**config.mk**
```make
export PLATFORM = ihp-sg13g2
export DESIGN_NAME = router_sync_ctrl_flat
export DESIGN_NICKNAME = d
export VERILOG_FILES = /design/src/rtl/router_pkg.sv /design/src/rtl/router_sync_ctrl_if.sv /design/src/rtl/router_timeout_ctr.sv /design/src/rtl/router_sync_ctrl.sv /design/src/flat_wrapper.sv
export SDC_FILE = /design/constraint.sdc
export NUM_CORES = 1
export LEC_CHECK = 0
export ABC_CLOCK_PERIOD_IN_PS = 1050
export BUFFER_PORTS_ARGS = -buffer_cell sg13g2_buf_2
export CORE_UTILIZATION = 30
export CTS_CLUSTER_SIZE = 6
export DETAILED_ROUTE_END_ITERATION = 7
export GPL_TIMING_DRIVEN = 0
export PLACE_DENSITY = 0.55
export SLEW_MARGIN = 15
export SYNTH_ARGS = -nofsm -noshare
export SYNTH_HDL_FRONTEND = slang
export SYNTH_SLANG_ARGS = --single-unit
export TNS_END_PERCENT = 100
```
**constraint.sdc**
```tcl
create_clock -name clock -period 1.05 [get_ports clock]
set_input_delay 0.105 -clock clock [delete_from_list [all_inputs] [get_ports clock]]
set_output_delay 0.105 -clock clock [all_outputs]
set_load 0.01 [all_outputs]
```
**src/rtl/router_pkg.sv**
```systemverilog
// Shared constants and types for the router output-side control logic.
package router_pkg;

    localparam int unsigned NUM_PORTS       = 3;
    localparam int unsigned ADDR_W          = 2;
    localparam int unsigned DEFAULT_TIMEOUT = 30;

    typedef logic [ADDR_W-1:0]    port_addr_t;
    typedef logic [NUM_PORTS-1:0] port_vec_t;

    // True when the address names an existing destination port.
    function automatic logic addr_in_range(port_addr_t addr);
        logic hit;
        hit = 1'b0;
        for (int i = 0; i < NUM_PORTS; i++) begin
            if (addr == port_addr_t'(i)) begin
                hit = 1'b1;
            end
        end
        return hit;
    endfunction

endpackage

```
**src/rtl/router_sync_ctrl_if.sv**
```systemverilog
// Header/FIFO control bundle between the input FSM, the FIFOs and the sync controller.
interface router_sync_ctrl_if;
    import router_pkg::*;

    logic       detect_add;
    port_addr_t data_addr;
    logic       write_enb_reg;
    port_vec_t  read_enb;
    port_vec_t  empty;
    port_vec_t  full;
    port_vec_t  write_enb;
    logic       fifo_full;
    port_vec_t  valid_out;
    port_vec_t  soft_reset;
    logic       addr_err;

    // Controller side.
    modport slave (
        input  detect_add,
        input  data_addr,
        input  write_enb_reg,
        input  read_enb,
        input  empty,
        input  full,
        output write_enb,
        output fifo_full,
        output valid_out,
        output soft_reset,
        output addr_err
    );

    // Environment side: input FSM, FIFOs and destination readers.
    modport master (
        output detect_add,
        output data_addr,
        output write_enb_reg,
        output read_enb,
        output empty,
        output full,
        input  write_enb,
        input  fifo_full,
        input  valid_out,
        input  soft_reset,
        input  addr_err
    );

endinterface

```
**src/rtl/router_timeout_ctr.sv**
```systemverilog
// Per-port stall watchdog: pulses soft_reset after TIMEOUT consecutive unread valid cycles.
module router_timeout_ctr #(
    parameter int unsigned TIMEOUT = 30
) (
    input  logic clock,
    input  logic reset,
    input  logic valid,
    input  logic read,
    output logic soft_reset
);

    localparam int unsigned CNT_W = $clog2(TIMEOUT + 1);
    localparam logic [CNT_W-1:0] LAST = CNT_W'(TIMEOUT - 1);

    logic [CNT_W-1:0] count_q;
    logic             stall;

    assign stall = valid && !read;

    // Count stalled edges; on the TIMEOUT-th one fire a pulse and restart from zero.
    always_ff @(posedge clock) begin
        if (reset) begin
            count_q    <= '0;
            soft_reset <= 1'b0;
        end else begin
            soft_reset <= 1'b0;
            if (!stall) begin
                count_q <= '0;
            end else if (count_q == LAST) begin
                count_q    <= '0;
                soft_reset <= 1'b1;
            end else begin
                count_q <= count_q + 1'b1;
            end
        end
    end

endmodule

```
**src/rtl/router_sync_ctrl.sv**
```systemverilog
// Router output-side controller: address latch, write steering, valid and flush generation.
module router_sync_ctrl
    import router_pkg::*;
#(
    parameter int unsigned TIMEOUT = DEFAULT_TIMEOUT
) (
    input  logic              clock,
    input  logic              reset,
    router_sync_ctrl_if.slave bus
);

    port_addr_t addr_q;
    port_addr_t eff_addr;
    logic       addr_err_q;
    port_vec_t  valid_vec;
    port_vec_t  soft_reset_vec;

    // Header byte bypasses the latch so it can be written in its own cycle.
    assign eff_addr = bus.detect_add ? bus.data_addr : addr_q;

    // Latch the destination address and flag out-of-range headers one cycle later.
    always_ff @(posedge clock) begin
        if (reset) begin
            addr_q     <= '0;
            addr_err_q <= 1'b0;
        end else begin
            if (bus.detect_add) begin
                addr_q <= bus.data_addr;
            end
            addr_err_q <= bus.detect_add && !addr_in_range(bus.data_addr);
        end
    end

    // Decode write enable and full flag; invalid address writes nowhere and never reports full.
    always_comb begin
        bus.write_enb = '0;
        bus.fifo_full = 1'b0;
        for (int i = 0; i < NUM_PORTS; i++) begin
            if (eff_addr == port_addr_t'(i)) begin
                bus.write_enb[i] = bus.write_enb_reg;
                bus.fifo_full    = bus.full[i];
            end
        end
    end

    assign valid_vec      = ~bus.empty;
    assign bus.valid_out  = valid_vec;
    assign bus.addr_err   = addr_err_q;
    assign bus.soft_reset = soft_reset_vec;

    for (genvar i = 0; i < NUM_PORTS; i++) begin : g_port
        router_timeout_ctr #(
            .TIMEOUT (TIMEOUT)
        ) u_timeout_ctr (
            .clock      (clock),
            .reset      (reset),
            .valid      (valid_vec[i]),
            .read       (bus.read_enb[i]),
            .soft_reset (soft_reset_vec[i])
        );
    end

endmodule
```
**src/flat_wrapper.sv**
```systemverilog
// flat-port wrapper written by rule: the top's interface ports become plain ports
module router_sync_ctrl_flat import router_pkg::*;
#(
    parameter int unsigned TIMEOUT = DEFAULT_TIMEOUT
)
  (clock, reset, bus_detect_add, bus_data_addr, bus_write_enb_reg, bus_read_enb, bus_empty, bus_full, bus_write_enb, bus_fifo_full, bus_valid_out, bus_soft_reset, bus_addr_err);
  router_sync_ctrl_if bus_i ();
  input  logic clock;
  input  logic reset;
  input wire logic [$bits(bus_i.detect_add)-1:0] bus_detect_add;
  input wire logic [$bits(bus_i.data_addr)-1:0] bus_data_addr;
  input wire logic [$bits(bus_i.write_enb_reg)-1:0] bus_write_enb_reg;
  input wire logic [$bits(bus_i.read_enb)-1:0] bus_read_enb;
  input wire logic [$bits(bus_i.empty)-1:0] bus_empty;
  input wire logic [$bits(bus_i.full)-1:0] bus_full;
  output wire logic [$bits(bus_i.write_enb)-1:0] bus_write_enb;
  output wire logic [$bits(bus_i.fifo_full)-1:0] bus_fifo_full;
  output wire logic [$bits(bus_i.valid_out)-1:0] bus_valid_out;
  output wire logic [$bits(bus_i.soft_reset)-1:0] bus_soft_reset;
  output wire logic [$bits(bus_i.addr_err)-1:0] bus_addr_err;
  assign bus_i.detect_add = bus_detect_add;
  assign bus_i.data_addr = bus_data_addr;
  assign bus_i.write_enb_reg = bus_write_enb_reg;
  assign bus_i.read_enb = bus_read_enb;
  assign bus_i.empty = bus_empty;
  assign bus_i.full = bus_full;
  assign bus_write_enb = bus_i.write_enb;
  assign bus_fifo_full = bus_i.fifo_full;
  assign bus_valid_out = bus_i.valid_out;
  assign bus_soft_reset = bus_i.soft_reset;
  assign bus_addr_err = bus_i.addr_err;
  router_sync_ctrl #(.TIMEOUT(TIMEOUT)) u_core (.clock(clock), .reset(reset), .bus(bus_i));
endmodule
```
==> results.json, run 1 <==
{
  "status": "completed",
  "cpMaxStageDelayCell": "dfrbpq_1",
  "dpl_cell_area_sq_um": 2300,
  "start_kind": "register",
  "crit_fanout": 4,
  "report.power.total_mw": 1.57,
  "fp-row-count": 20,
  "diodes": 0,
  "grt_pass1_vias": 830,
  "grt_usage": 0.0349,
  "synth_cell_types": 23,
  "min_period_over_period": 0.944,
  "crit_path_end": "bus_fifo_full",
  "max_slew_margin": 0.941,
  "taps": 0,
  "tightest_slew_ns": 0.148,
  "insertion_delay_ns": 0.19,
  "power_density_nw_per_um2": 652,
  "wirelength_um": 3200,
  "fin_setup_tns_ns": 0,
  "fillers": 396,
  "nNetsFinal": 185,
  "crit_required_ns": 0.94,
  "area_delta_synth_final_pct": 24.7,
  "setup_viol_count_final": 0,
  "cts-root-buf": "buf_4",
  "fin_worst_skew_ns": 0.00195,
  "htreeDepth": 2,
  "metal2Wirelength_um": 2080,
  "dp_cells": 161,
  "cts_buffers": 5,
  "num_vias": 839,
  "finalHoldViolCount": 0,
  "yosysSeqAreaShare": 0.534,
  "cts_hold_repair.buffers": 0,
  "portBuffers": 25,
  "startpoint": "u_core.addr_q[1]$_SDFF_PP0_",
  "irDropWorstVdd_v": 0.00425,
  "syn-mean-instance-area_sq_um": 16.6,
  "regToRegEndpoint": "u_core.g_port[0].u_timeout_ctr.count_q[4]$_SDFF_PP0_",
  "ant_nets": 0,
  "fp.dieH_um": 115,
  "antenna_found_initial": 0,
  "final_cells": 171,
  "post-cts-setup-buffer-count": 0,
  "post_cts_resized": 0,
  "cts_tree": "built",
  "max_freq_mhz": 1010,
  "timing.rr.start": "u_core.g_port[0].u_timeout_ctr.count_q[0]$_SDFF_PP0_",
  "drt_iter0_markers": 45,
  "min_period_ns": 0.991,
  "critPathKind": "register to output port",
  "worst-path-buf-inv": 1,
  "reg2reg_setup_slack_ns": 0.33,
  "route.detailed.drc": 0,
  "cap_violations": 0,
  "final_common_cell": "buf_2",
  "design_area_sq_um": 2400,
  "crit_arrival_ns": 0.89,
  "ys_ff_latch": 21,
  "cts.sinks": 21,
  "final_util": 0.398,
  "cp_cell_sequence": "mux2_2 > mux2_1 > a21o_1 > buf_2",
  "hpwl_um": 2470,
  "min_path_cells": 2,
  "critPathMaxStageDelay_ns": 0.19,
  "path_depth": 4,
  "drv_fanout": 0,
  "route.metal3.wl_um": 1090,
  "slew_violations": 0,
  "multiInputGateArea_sq_um": 758,
  "reg2reg_depth": 3,
  "die-area_sq_um": 13200,
  "initial_core_util": 0.320,
  "final_cell_mix": "buf_2, dfrbpq_1, tiehi",
  "grt_pass1_wl_um": 4960,
  "drive_gt1_frac": 0.193,
  "syn_area_sq_um": 1930,
  "grt_start_max_net_pins": 9,
  "regArea_sq_um": 1030,
  "yosysWarnings": 1,
  "dr_wl_metal4_um": 22,
  "ctsLongestPathBuffers": 2,
  "drt_pre_antenna_iters": 4,
  "critPathCaptureType": "output port",
  "drt-vias-per-instance": 4.91,
  "synth_cells": 116,
  "rsz0062_at_grt": "false",
  "fp.dieW_um": 115,
  "gp_congestion": 0.436,
  "clk_pin_slew_ns": 0.04,
  "gr-total-overflow": 0,
  "path_delay_family": "multiplexers",
  "io-pin-count": 26,
  "p_leak_nw": 231,
  "core_area_sq_um": 6020,
  "post_drt_wl_per_cell_um": 18.7,
  "hp-class": "primary input to register"
}
## layer usage
metal,up-vias,GRT usage,part of all wire
Metal1,495,-,-
Metal3,7,0.0478,0.34
Metal4,0,0,0.0069
Metal5,-,0,0
Metal2,337,0.0978,0.65
## sequential cells by signal, indices dropped and copies added (netlist names)
| signal | count |
|---|---|
| u_core.g_port.u_timeout_ctr.soft_reset | 3 |
| u_core.g_port.u_timeout_ctr.count_q | 15 |
| u_core.bus.addr_err | 1 |
| u_core.addr_q | 2 |
## worst min-delay path by stage
stage               slack [ns]                     endpoint  startpoint
global placement          0.27  u_core.addr_q[0]$_SDFF_PP0_       reset
finish                    0.06  u_core.addr_q[0]$_SDFF_PP0_       reset
detailed placement        0.26  u_core.addr_q[0]$_SDFF_PP0_       reset
CTS                       0.06  u_core.addr_q[0]$_SDFF_PP0_       reset
global route              0.06  u_core.addr_q[0]$_SDFF_PP0_       reset
floorplan                 0.16  u_core.addr_q[0]$_SDFF_PP0_       reset
## worst reg2reg max path, stage delays in order (launching register included)
cell      delay (ns)
dfrbpq_1        0.25
nand3_1         0.11
mux2_1          0.15
nor2b_1         0.09
## Yosys cell counts
cell type  instances  share of area
buf_1              9          0.034
nor2b_1            6          0.028
nor4_1             3          0.017
nor3_1             2         0.0094
a21oi_1           12          0.057
nand4_1            3          0.017
and4_2             1         0.0085
inv_1             12          0.034
nand3_1            6          0.028
a21o_1             1         0.0066
and2_1             1         0.0047
nand2_1            7          0.026
nand3b_1           6          0.040
nand2b_1           1         0.0047
o21ai_1            6          0.028
dfrbpq_1          21           0.53
nor2_1             7          0.026
tiehi              1         0.0038
and4_1             1         0.0075
or3_1              3          0.020
and3_1             1         0.0066
mux2_2             2          0.021
mux2_1             4          0.038
## final cells by class
cell class / instances / share of cell area
Tie cell: 21 / 0.0635
Multi-Input combinational cell: 73 / 0.316
Buffer: 9 / 0.0272
Clock buffer: 5 / 0.0302
Sequential cell: 21 / 0.429
Timing Repair Buffer: 27 / 0.101
Inverter: 12 / 0.0272
Clock inverter: 3 / 0.00680
## metrics by stage
| stage | hold WS [ns] | worst slack, ns |
|---|---|---|
| CTS | 0.0555 | 0.0282 |
| global route | 0.0607 | 0.00879 |
| detailed placement | 0.260 | 0.194 |
| finish | 0.0630 | 0.0585 |
| global placement | 0.267 | 0.225 |
| floorplan | 0.161 | 0.368 |
## cells by family after synthesis
| logic type | share of synthesized area |
|---|---|
| compound gates | 0.0914 |
| buf+inv | 0.0679 |
| flops | 0.534 |
| mux | 0.0584 |
| other cells | 0.00377 |
| simple gates | 0.244 |
## where the power goes
part	total, mW	switching (mW)	internal (mW)
sequential	1.10	0.00719	1.09
combinational	0.0924	0.0464	0.0460
clock	0.375	0.190	0.184
total	1.57	0.244	1.32
(Power assumes the default switching activity.)
==> run 2: changes to the inputs <==
Settings changed: ABC_CLOCK_PERIOD_IN_PS 1050 to 1000, SKIP_CTS_REPAIR_TIMING set to 1.
Clock period 1.05 ns to 1 ns, I/O delays scaled along.
==> results.json, run 2 (synthesized netlist as in run 1, its figures left out) <==
{
  "setup_viol_count_final": 0,
  "largest_reg_flops": 15,
  "insertion_delay_ns": 0.19,
  "regToRegEndpoint": "u_core.g_port[0].u_timeout_ctr.count_q[4]$_SDFF_PP0_",
  "finalHoldViolCount": 0,
  "rsz0062_at_grt": "true",
  "status": "completed",
  "ant_nets": 0,
  "drt-vias-per-instance": 4.91,
  "nNetsFinal": 185,
  "report.power.total_mw": 1.64,
  "final_common_cell": "buf_2",
  "worstHoldStart": "reset",
  "cts_buffers": 5,
  "clk_pin_slew_ns": 0.04,
  "top_register": "u_core.g_port.u_timeout_ctr.count_q",
  "critPathKind": "register to output port",
  "dp_cells": 161,
  "drt_pre_antenna_iters": 4,
  "fp.dieH_um": 115,
  "route.detailed.drc": 0,
  "cpMaxStageDelayCell": "dfrbpq_2",
  "fillers": 395,
  "grt_usage": 0.0349,
  "gr-total-overflow": 0,
  "cp_cell_sequence": "mux2_2 > mux2_1 > a21o_1 > buf_2",
  "antenna_found_initial": 0,
  "htreeDepth": 2,
  "grt_start_max_net_pins": 9,
  "cts-root-buf": "buf_4",
  "io-pin-count": 26,
  "fp.dieW_um": 115,
  "drt_iter0_markers": 45,
  "grt_pass1_vias": 830,
  "critPathCaptureType": "output port",
  "fin_worst_skew_ns": 0.00195,
  "start_kind": "register",
  "drv_fanout": 0,
  "hp-class": "primary input to register",
  "crit_required_ns": 0.90,
  "p_leak_nw": 231,
  "final_cell_mix": "buf_2, tiehi, dfrbpq_1",
  "path_delay_family": "multiplexers",
  "cts_tree": "built",
  "crit_fanout": 4,
  "worst-path-buf-inv": 1,
  "irDropWorstVdd_v": 0.00446,
  "die-area_sq_um": 13200,
  "max_slew_margin": 0.941,
  "tightest_slew_ns": 0.148,
  "grt_pass1_wl_um": 4960,
  "slew_violations": 0,
  "wirelength_um": 3200,
  "reg2reg_depth": 3,
  "core_area_sq_um": 6020,
  "power_density_nw_per_um2": 685,
  "diodes": 0,
  "reg_top3": "u_core.g_port.u_timeout_ctr.count_q: 15 flops, u_core.g_port.u_timeout_ctr.soft_reset: 3 flops, u_core.addr_q: 2 flops",
  "max_freq_mhz": 1020,
  "cts.sinks": 21,
  "timing.rr.start": "u_core.g_port[0].u_timeout_ctr.count_q[0]$_SDFF_PP0_",
  "ctsLongestPathBuffers": 2,
  "min_period_over_period": 0.981,
  "reg2reg_setup_slack_ns": 0.28,
  "regArea_sq_um": 1030,
  "multiInputGateArea_sq_um": 758,
  "critPathMaxStageDelay_ns": 0.19,
  "fp-row-count": 20,
  "crit_arrival_ns": 0.88,
  "min_path_cells": 2,
  "drive_gt1_frac": 0.199,
  "initial_core_util": 0.320,
  "final_cells": 171,
  "hpwl_um": 2470,
  "holdPathEnd": "u_core.addr_q[0]$_SDFF_PP0_",
  "cap_violations": 0,
  "min_period_ns": 0.981,
  "gp_congestion": 0.436,
  "post_drt_wl_per_cell_um": 18.7,
  "portBuffers": 25,
  "taps": 0,
  "num_vias": 839,
  "area_delta_synth_final_pct": 24.8
}
## run 2: cell count changes in the layout (fill, tap and decap cells not counted)
cell	previous run	this run
dfrbpq_2	0	1
dfrbpq_1	21	20
## run 2: how the worst max path moves through the flow
stage | start | to | slack, ns | cells after the start
3_5_place_dp | bus_detect_add | bus_fifo_full | 0.15 | 5
3_3_place_gp | bus_detect_add | bus_fifo_full | 0.19 | 5
4_1_cts | u_core.addr_q[1]$_SDFF_PP0_ | bus_fifo_full | -0.02 | 4
6_report | u_core.addr_q[1]$_SDFF_PP0_ | bus_fifo_full | 0.02 | 4
5_1_grt | u_core.addr_q[1]$_SDFF_PP0_ | bus_fifo_full | -0.02 | 4
2_1_floorplan | u_core.addr_q[1]$_SDFF_PP0_ | bus_fifo_full | 0.32 | 3
## run 2: per-stage QoR
step / setup slack [ns] / TNS [ns] / cell area (sq um) / utilization / hold slack [ns]
after detailed placement: 0.154 / 0 / 2300 / 0.381 / 0.255
after global placement: 0.185 / 0 / 2300 / 0.381 / 0.262
after floorplan: 0.323 / 0 / 2070 / - / 0.156
after CTS: -0.0168 / -0.0168 / 2390 / 0.396 / 0.0505
after global routing: -0.0219 / -0.0219 / 2400 / 0.399 / 0.0557
final: 0.0188 / 0 / 2400 / 0.399 / 0.0580
## run 2: cell type report
class | count | share of cell area
clock buffer | 5 | 0.0302
clock inverter | 3 | 0.00680
timing repair buffer | 27 | 0.100
inverter | 12 | 0.0272
tie | 21 | 0.0634
multi-input combinational | 73 | 0.316
buffer | 9 | 0.0272
sequential | 21 | 0.429
## run 2: metal layers
metal,up-vias,GRT usage,wire [um]
Metal1,495,-,-
Metal2,337,0.0978,2080
Metal3,7,0.0478,1090
Metal4,0,0,22
Metal5,-,0,0
## run 2: worst reg2reg max path, stage delays in order, from the launching register on
cell and delay, ns:
dfrbpq_1 0.25, nand3_1 0.11, mux2_1 0.15, nor2b_1 0.09
## run 2: report_power, final
part           switching, mW  internal (mW)
clock                  0.200          0.193
sequential           0.00755           1.15
combinational         0.0487         0.0483
==> run 3: changes to the inputs <==
Settings changed: GPL_TIMING_DRIVEN 0 to 1, SYNTH_HIERARCHICAL set to 1.
==> results.json, run 3 <==
{
  "status": "completed",
  "fin_setup_tns_ns": 0,
  "cpMaxStageDelayCell": "dfrbpq_1",
  "drv_fanout": 0,
  "clkPwrFrac": 0.228,
  "irDropWorstVdd_v": 0.00477,
  "gp_congestion": 0.486,
  "htreeDepth": 2,
  "fin_worst_skew_ns": 0.00249,
  "grt_start_max_net_pins": 9,
  "dr_wl_metal4_um": 39,
  "num_vias": 849,
  "syn-mean-instance-area_sq_um": 16.9,
  "design_area_sq_um": 2370,
  "setup_viol_count_final": 0,
  "min_path_cells": 2,
  "antenna_found_initial": 0,
  "initial_core_util": 0.319,
  "crit_required_ns": 0.90,
  "grt_pass1_vias": 850,
  "ctsLongestPathBuffers": 2,
  "yosysMostFrequentCell": "dfrbpq_1",
  "critPathKind": "register to output port",
  "switching_power_mw": 0.237,
  "insertion_delay_ns": 0.18,
  "critPathCaptureType": "output port",
  "fin_ws_ns": 0.0297,
  "cts-root-buf": "buf_4",
  "nNetsFinal": 180,
  "finalHoldViolCount": 0,
  "rsz0062_at_grt": "true",
  "highest_layer": "Metal4",
  "io-pin-count": 26,
  "synth_area_leader_cell": "dfrbpq_1",
  "synth_cell_types": 23,
  "drt_pre_antenna_iters": 4,
  "clk_pin_slew_ns": 0.04,
  "post_drt_wl_per_cell_um": 18.8,
  "drive_gt1_frac": 0.235,
  "die-area_sq_um": 13200,
  "slew_violations": 0,
  "seqPwrFrac": 0.711,
  "start_kind": "register",
  "cts_tree": "built",
  "fp-row-count": 20,
  "max_slew_margin": 0.947,
  "switching_share": 0.146,
  "fillers": 407,
  "area_delta_synth_final_pct": 24.1,
  "hp-class": "primary input to register",
  "max_freq_mhz": 1030,
  "crit_fanout": 5,
  "cp_cell_sequence": "mux2_2 > mux2_1 > a21o_1 > buf_2",
  "crit_arrival_ns": 0.87,
  "cts.sinks": 21,
  "drt-vias-per-instance": 5.11,
  "wirelength_um": 3120,
  "core_area_sq_um": 5990,
  "pre_cts_ws_ns": 0.174,
  "synth_flop_cell": "dfrbpq_1",
  "p_int_mw": 1.39,
  "taps": 0,
  "metal2Wirelength_um": 1740,
  "min_period_over_period": 0.970,
  "grt_pass1_wl_um": 4940,
  "critPathMaxStageDelay_ns": 0.19,
  "portBuffers": 25,
  "fp.dieH_um": 115,
  "fp.dieW_um": 115,
  "cts_buffers": 5,
  "synth_cells": 113,
  "ys_ff_latch": 21,
  "syn_area_sq_um": 1910,
  "reg2reg_depth": 3,
  "gr-total-overflow": 0,
  "reg_top3": "u_core/g_port.u_timeout_ctr/count_q: 15 flops, u_core/g_port.u_timeout_ctr/soft_reset: 3 flops, u_core/addr_q: 2 flops",
  "yosysSeqAreaShare": 0.539,
  "route.metal3.wl_um": 1340,
  "p_comb_frac": 0.061,
  "hold_ws_ns": 0.0940,
  "drt_iter0_markers": 40,
  "yosysWarnings": 7,
  "ant_nets": 0,
  "largest_reg_flops": 15,
  "final_common_cell": "buf_2",
  "diodes": 0,
  "cap_violations": 0,
  "final_cell_mix": "buf_2, dfrbpq_1, tiehi",
  "top_register": "u_core/g_port.u_timeout_ctr/count_q",
  "hpwl_um": 2420,
  "tightest_slew_ns": 0.133,
  "dpl_cell_area_sq_um": 2260,
  "grt_usage": 0.0346,
  "route.detailed.drc": 0,
  "min_period_ns": 0.970,
  "power_density_nw_per_um2": 685,
  "synth_top_area_frac": 0.539,
  "p_leak_nw": 229,
  "synth_area_leaders": "dfrbpq_1, a21oi_1, nand3b_1",
  "ys_top_cells_by_count": "dfrbpq_1, a21oi_1, inv_1"
}
run 3: final timing paths:
check	end	start	slack, ns
setup / recovery	bus_fifo_full	u_core/addr_q[1]$_SDFF_PP0_	0.03
hold / removal	u_core/bus.addr_err$_SDFF_PP0_	bus_data_addr[0]	0.09
setup reg to reg	u_core/g_port[1].u_timeout_ctr/count_q[4]$_SDFF_PP0_	u_core/g_port[1].u_timeout_ctr/count_q[0]$_SDFF_PP0_	0.29
hold reg to reg	u_core/g_port[2].u_timeout_ctr/count_q[0]$_SDFF_PP0_	u_core/g_port[2].u_timeout_ctr/count_q[0]$_SDFF_PP0_	0.34
run 3: layout make-up:
| class | instances | area, sq um | area share |
|---|---|---|---|
| tie cells | 21 | 152 | 0.0643 |
| multi-input cells | 76 | 786 | 0.332 |
| flip-flops and latches | 21 | 1030 | 0.434 |
| clock buffers | 5 | 72.6 | 0.0306 |
| inverters | 12 | 65.3 | 0.0276 |
| repair buffers | 28 | 249 | 0.105 |
| clock inverters | 3 | 16.3 | 0.00689 |
run 3: per-stage QoR:
step,total power [mW],utilization,cells
5_1_grt,1.69,0.396,166
4_1_cts,1.64,0.392,163
3_3_place_gp,1.26,0.377,155
3_5_place_dp,1.26,0.377,155
6_report,1.62,0.396,166
2_1_floorplan,1.22,-,130
run 3: cells by family (layout without fill, tap and decap cells):
kind of cell,count (synthesis),after routing,synth area share
compound gates,19,19,0.0922
buf+inv,12,48,0.0342
flops,21,21,0.539
mux,6,6,0.0589
other cells,4,21,0.0152
simple gates,51,51,0.260
run 3: power by group through the flow:
| stage | clock network, mW | registers, mW | logic, mW |
|---|---|---|---|
| 2_1_floorplan | 0 | 1.17 | 0.0504 |
| 3_3_place_gp | 0 | 1.17 | 0.0920 |
| 3_5_place_dp | 0 | 1.17 | 0.0948 |
| 4_1_cts | 0.390 | 1.15 | 0.0951 |
| 5_1_grt | 0.425 | 1.15 | 0.110 |
| 6_report | 0.370 | 1.15 | 0.0986 |
run 3: critical path: cells and delay by family, from the launching register on:
kind | cells | cell delay [ns]
multiplexers | 2 | 0.31
flip-flops | 1 | 0.19
AO/OA/AOI/OAI | 1 | 0.12
buffers and inverters | 1 | 0.08
run 3: per-layer routing:
| metal | track usage | vias up |
|---|---|---|
| Metal1 | - | 487 |
| Metal2 | 0.0902 | 353 |
| Metal3 | 0.0526 | 9 |
| Metal4 | 0 | 0 |
| Metal5 | 0 | - |
